`config.mk`:
```
export PLATFORM = asap7
export DESIGN_NAME = irq_ctrl
export DESIGN_NICKNAME = d
export VERILOG_FILES = /design/src/rtl/irq_ctrl.sv
export SDC_FILE = /design/constraint.sdc
export NUM_CORES = 1
export LEC_CHECK = 0
export BUFFER_PORTS_ARGS = -buffer_cell BUFx2_ASAP7_75t_R
export CORE_MARGIN = 1.5
export CORE_UTILIZATION = 54
export CORNER = BC
export CTS_CLUSTER_SIZE = 16
export DETAILED_ROUTE_END_ITERATION = 8
export MAX_ROUTING_LAYER = M5
export PLACE_DENSITY = 0.85
export SYNTH_ARGS = -nofsm -noshare
export SYNTH_HDL_FRONTEND = slang
export SYNTH_SLANG_ARGS = --single-unit
export TNS_END_PERCENT = 5
```
`constraint.sdc`:
```
# times in ps, capacitances in fF
create_clock -name I_clk -period 235 [get_ports I_clk]
set_input_delay 11.75 -clock I_clk [delete_from_list [all_inputs] [get_ports I_clk]]
set_output_delay 11.75 -clock I_clk [all_outputs]
set_load 0.5 [all_outputs]
```
`src/rtl/irq_ctrl.sv`:
```
// rtl/irq_ctrl.sv - edge-latched, enable-masked priority interrupt controller (optional nesting: IRQ_NESTING_EN)
module irq_ctrl #(
  parameter int          NUM_IRQ     = 8,
  parameter logic [15:0] VECTOR_BASE = 16'h0010
) (
  input  logic               I_clk,
  input  logic               I_reset,
  input  logic [NUM_IRQ-1:0] I_irq_lines,
  input  logic               I_irq_ack,
  input  logic               I_eoi,
  input  logic               I_en_we,
  input  logic [NUM_IRQ-1:0] I_en_data,
  output logic               O_irq_active,
  output logic [15:0]        O_irq_vector,
  output logic [NUM_IRQ-1:0] O_pending,
  output logic [NUM_IRQ-1:0] O_in_service
);

  typedef enum logic [1:0] {
    ST_IDLE,
    ST_REQ,
    ST_SERVICE
  } state_t;

  // Returned for any ack that does not correspond to an offered request.
  localparam logic [15:0] SPURIOUS_VECTOR = VECTOR_BASE + 16'(NUM_IRQ);

  state_t             state;
  logic [NUM_IRQ-1:0] pending;
  logic [NUM_IRQ-1:0] in_service;
  logic [NUM_IRQ-1:0] enable;
  logic [NUM_IRQ-1:0] prev_lines;
  logic               irq_active;
  logic [15:0]        irq_vector;

  logic [NUM_IRQ-1:0] eligible;
  logic [NUM_IRQ-1:0] rises;
  logic [3:0]         sel;
  logic               sel_valid;
  logic [NUM_IRQ-1:0] sel_mask;
  logic [NUM_IRQ-1:0] isv_mask;
  logic [NUM_IRQ-1:0] isv_after_eoi;
  logic               ack_take;
  logic               preempt;

  assign eligible = pending & enable;
  assign rises    = I_irq_lines & ~prev_lines;

  // Priority encoders: lowest set index wins, both for requests and for EOI retirement.
  always_comb begin
    sel       = '0;
    sel_valid = 1'b0;
    sel_mask  = '0;
    isv_mask  = '0;
    for (int i = NUM_IRQ - 1; i >= 0; i--) begin
      if (eligible[i]) begin
        sel         = 4'(i);
        sel_valid   = 1'b1;
        sel_mask    = '0;
        sel_mask[i] = 1'b1;
      end
      if (in_service[i]) begin
        isv_mask    = '0;
        isv_mask[i] = 1'b1;
      end
    end
  end

  // EOI retires the highest-priority active ISR; with nothing in service the mask is zero.
  assign isv_after_eoi = I_eoi ? (in_service & ~isv_mask) : in_service;

  // An ack only counts while a request is actually on offer.
  assign ack_take = (state == ST_REQ) && I_irq_ack && sel_valid;

`ifdef IRQ_NESTING_EN
  logic [3:0] isv_low;

  // Index of the highest-priority source currently in service.
  always_comb begin
    isv_low = '0;
    for (int i = NUM_IRQ - 1; i >= 0; i--) begin
      if (in_service[i]) isv_low = 4'(i);
    end
  end

  // Only a strictly higher-priority source may interrupt a running ISR.
  assign preempt = sel_valid && (sel < isv_low);
`else
  // Single-level: nothing is offered while any ISR is running.
  assign preempt = 1'b0;
`endif

  // Handshake FSM plus pending/in-service/enable bookkeeping, all registered.
  always_ff @(posedge I_clk) begin
    if (!I_reset) begin
      state      <= ST_IDLE;
      pending    <= '0;
      in_service <= '0;
      enable     <= '0;
      prev_lines <= '0;
      irq_active <= 1'b0;
      irq_vector <= SPURIOUS_VECTOR;
    end else begin
      // A new rising edge wins over the ack clearing the same bit.
      pending    <= (pending & ~(ack_take ? sel_mask : '0)) | rises;
      in_service <= isv_after_eoi | (ack_take ? sel_mask : '0);
      prev_lines <= I_irq_lines;
      if (I_en_we) enable <= I_en_data;

      case (state)
        ST_IDLE: begin
          if (I_irq_ack) irq_vector <= SPURIOUS_VECTOR;
          if (sel_valid) begin
            state      <= ST_REQ;
            irq_active <= 1'b1;
          end
        end
        ST_REQ: begin
          if (!sel_valid) begin
            // Request withdrawn (masked) before the ack arrived.
            irq_active <= 1'b0;
            if (I_irq_ack) irq_vector <= SPURIOUS_VECTOR;
            state <= (isv_after_eoi == '0) ? ST_IDLE : ST_SERVICE;
          end else if (I_irq_ack) begin
            irq_vector <= VECTOR_BASE + 16'(sel);
            irq_active <= 1'b0;
            state      <= ST_SERVICE;
          end
        end
        ST_SERVICE: begin
          if (I_irq_ack) irq_vector <= SPURIOUS_VECTOR;
          if (isv_after_eoi == '0) begin
            state <= ST_IDLE;
          end else if (preempt) begin
            state      <= ST_REQ;
            irq_active <= 1'b1;
          end
        end
        default: begin
          state      <= ST_IDLE;
          irq_active <= 1'b0;
        end
      endcase
    end
  end

  assign O_irq_active = irq_active;
  assign O_irq_vector = irq_vector;
  assign O_pending    = pending;
  assign O_in_service = in_service;

endmodule
```
# [Word-level counts from Yosys, hierarchy flattened]
# Cells that the tools add are included.
# Widths: inputs -> output; s select.
[op_classes] addsub=1 eq_ne=5 mux=48 bitwise=10 reduce_logical=9
[op_table] op="$mux 8" n=18
[op_table] op="$mux 16" n=3
[op_table] op="$and 8x8->8" n=4
[op_table] op="$pmux 16 s2" n=1
[op_table] op="$mux 4" n=7
[op_table] op="$not 8->8" n=3
[op_table] op="$or 8x8->8" n=2
[op_table] op="$mux 1" n=11
[op_table] op="$mux 2" n=5
[op_table] op="$logic_not 8->1" n=1
[op_table] op="$add 5x4->6 const A" n=1
[op_table] op="$pmux 2 s3" n=1
[op_table] op="$reduce_and 3->1" n=2
[op_table] op="$ne 2x2->1 const B" n=2
[op_table] op="$mux 3" n=1
[op_table] op="$ne 3x3->1 const B" n=1
[op_table] op="$pmux 1 s3" n=1
[op_table] op="$eq 2x1->1 const B" n=1
[op_table] op="$eq 2x2->1 const B" n=1
[op_table] op="$logic_and 1x1->1" n=2
[op_table] op="$logic_not 2->1" n=1
[op_table] op="$reduce_and 2->1" n=1
[op_table] op="$reduce_bool 2->1" n=1
[op_table] op="$reduce_or 2->1" n=1
[op_table] op="$not 1->1" n=1
[word_totals] regBits=51 in_bits=21 out_inout_bits=33 wordCells=80

# [Logic depth before layout (Yosys ltp)]
[logic_depth] word_depth=15 ltp_mapped=5 depth_no_buf=4

# [Worst setup path before layout]
# No wires, ideal clock.
[synth_timing] kind="flip-flop to flip-flop" startpoint="register enable[0]" endpoint="register in_service[6], in the netlist O_in_service[6]" setup_time_ps=15.1 arrival_time_ps=167.9 t_required_ps=219.9 slack_ps=52.1 path_stages_with_launch=6 n_path_buf=1 period_less_slack_ps=182.9 path_cell_list="DFFHQNx1 -> OA222x2 -> AND4x1 -> BUFx6f -> AND5x1 -> OA21x2"
[synth_between] elab_chain_cells=5 word_cells_on_any_way=6 classes_between="3 x mux; 2 x bitwise; 1 x reduce/logical"
[synth_lines] item="start, declared" line_no="31" text="logic [NUM_IRQ-1:0] enable;"
[synth_lines] item="start signal, assigned" line_no="108" text="if (I_en_we) enable <= I_en_data;"
[synth_lines] item="$and 8x8->8 *" line_no="46" text="assign eligible = pending & enable;"
[synth_lines] item="$mux 1" line_no="56" text="if (eligible[i]) begin"
[synth_lines] item="$logic_and 1x1->1" line_no="73" text="assign ack_take = (state == ST_REQ) && I_irq_ack && sel_valid;"
[synth_lines] item="$mux 8 *" line_no="106" text="in_service <= isv_after_eoi | (ack_take ? sel_mask : '0);"
[synth_lines] item="$or 8x8->8 *" line_no="106"
[synth_lines] item="end signal, assigned" line_no="106"
[synth_lines] item="end, declared" line_no="30" text="logic [NUM_IRQ-1:0] in_service;"
# Mark *: on every way between the ends. The rest lies on a longest branch, timed or not.
# A chain may end at the register's enable or synchronous reset.

# [Worst setup path in the final report]
# Same ends and word-level chain as after synthesis.

==> metrics.txt <==
Crit. End Element flop; synthesized flop and latch total 51; most common cell in the synthesized netlist DFFHQNx1; clk root buf BUFx2; DR pass1 iterations 3; total chip power 0.615 mW; worst vdd ir 4.66 mV; commonest cells in the netlist 51 x DFFHQNx1, 41 x INVx1, 20 x AND3x1, 14 x AND2x2, 13 x NAND2x1; clock tree sinks 51; vias post-DR 2394; HP Class input pin to flop; # rows 27; P per Cell Area 15800 mW/mm^2; core area 55.1 sq um; Layout Nets 340; Starting Density 0.568; M3 WL 278 microns; worst-skew pair later-pin latency 42 ps; flip-flop and latch area 14.9 sq um; CTS Buf Count 5; Final Slew Violations 0; Syn-to-layout area delta 24.8%; period utilization 0.831; number of max-cap violations 0; top cell type's share of synthesized area 0.475; chip height 10.6 microns; Final Hold Viols 0; ys flop type DFFHQNx1; multi-input logic area 13.8 sq um; # DRC 0; M4 Routed Length 60 microns; Max Buffers Root-to-Sink 2; CP required 268 ps; postcts setup bufs 0; DP HPWL 450 microns; Post-CTS Hold Buffers 33; critical path class flop to flop; vias in the first global route 2189; Final Setup Violations 0; final instance area 39.1 sq um; Synth Warn # 1; measured slew at the worst slew-check pin 93.3 ps; RSZ-0062 raised after global routing false; GRT Residual Overflow 0; Ports 54; Lkg Pwr 23.3 nW; clock slew at reported path FFs 33 ps; vias per cell 6.40; Routed WL per cell 1.60 microns; H-tree levels 2; fin crit period 195 ps; fillcell total 297; Setup TNS Final 0 ps; CTS resizes 0; async set-reset flop share out of synthesis 0; post-synthesis sequential area ratio 0.475; Syn Inst Count 235; ant diodes 0; largest net degree at the start of global routing 26; global-route wire length before repair 965 microns; Die Area 113 sq um; worst-path fanout max 8; Area contributors post-synth DFFHQNx1 48%, INVx1 5.7%, AND3x1 5.6%; drt initial violations 70; share of cells above drive strength 1 0.431; CTS tree done; M2 wire length 228 microns; Final Wtd Congestion 0.561; overall global routing resource usage 0.0843; Mean Syn Cell Area 0.133 sq um; Yosys cell types 27; Buffers on Ports 53; crit path DAT 228 ps; chip width 10.6 microns; area leader, netlist DFFHQNx1; Max Clock Skew 3.88 ps; fmax 5.12 GHz; Antenna Nets Post-Route 0; area post-placement 36.0 sq um; drt total wl 599 microns; slew margin rel. 0.708; CP Launch Type flop; Syn Nets 256; status complete, no violations; synthesized area 31.3 sq um
-- sequential cells by signal, indices dropped and copies added (netlist names) --
name / count
O_irq_vector: 16
enable: 8
O_pending: 8
state: 2
O_irq_active: 1
O_in_service: 8
prev_lines: 8
-- where the power goes --
part / switching (mW) / internal, mW / total [mW]
Combinational: 0.0509 / 0.0548 / 0.106
Clock: 0.104 / 0.0487 / 0.152
Sequential: 0.0149 / 0.342 / 0.357
Total: 0.169 / 0.446 / 0.615
-- area by class of cell --
class	instances	share of cell area
sequential	51	0.381
multi-input combinational	133	0.354
timing repair buffer	87	0.163
inverter	41	0.0459
tap	54	0.0403
clock buffer	7	0.0142
clock inverter	1	0.00261
-- metrics by stage --
stage,utilization,setup WS (ps),hold slack [ps],std cells
3_5_place_dp,0.653,41.2,27.6,333
5_1_grt,0.709,37.0,1.18,374
6_report,0.709,39.7,2.05,374
3_3_place_gp,0.653,45.2,27.3,333
4_1_cts,0.709,41.1,0.800,374
2_1_floorplan,-,52.1,14.7,235
-- kinds of logic after synthesis --
kind of cell / Yosys count / share of synthesized area
AND/OR/NAND/NOR: 80 / 0.238
flip-flops: 51 / 0.475
buffers and inverters: 51 / 0.0834
AO/OA/AOI/OAI: 53 / 0.204
-- critical path: stages, from the launching register on --
cell	delay [ps]
DFFHQNx1	54
OA222x2	38
AND4x1	44
AND5x1	33
OA21x2	17
-- placed cells by master (no fill, tap or decap), drive strengths merged --
master,n
OR5,1
OR3,6
OA221,2
OAI22,2
DFFHQN,51
NOR2,9
AO32,12
AND2,14
OA222,2
OA22,2
OA211,12
OAI21,1
AND3,20
OA21,7
OR4,3
INV,42
OR2,3
AOI21,7
BUF,94
AND4,6
NAND3,3
AO21,6
AND5,2
NAND2,13
-- routing by layer --
layer  track usage  share of wire
M3           0.125           0.46
M6               -              0
M2           0.139           0.38
M4          0.0270           0.10
M5          0.0254          0.052
M7               -              0
-- path summary, 6_finish.rpt --
kind	startpoint	end	slack, ps	cells after the start
max reg2reg	enable[0]	O_in_service[6]	40	4
min	I_eoi	O_in_service[0]	2	4
max	enable[0]	O_in_service[6]	40	4
min reg2reg	prev_lines[3]	O_pending[3]	36	1
Power figures use the tool's default switching activity.
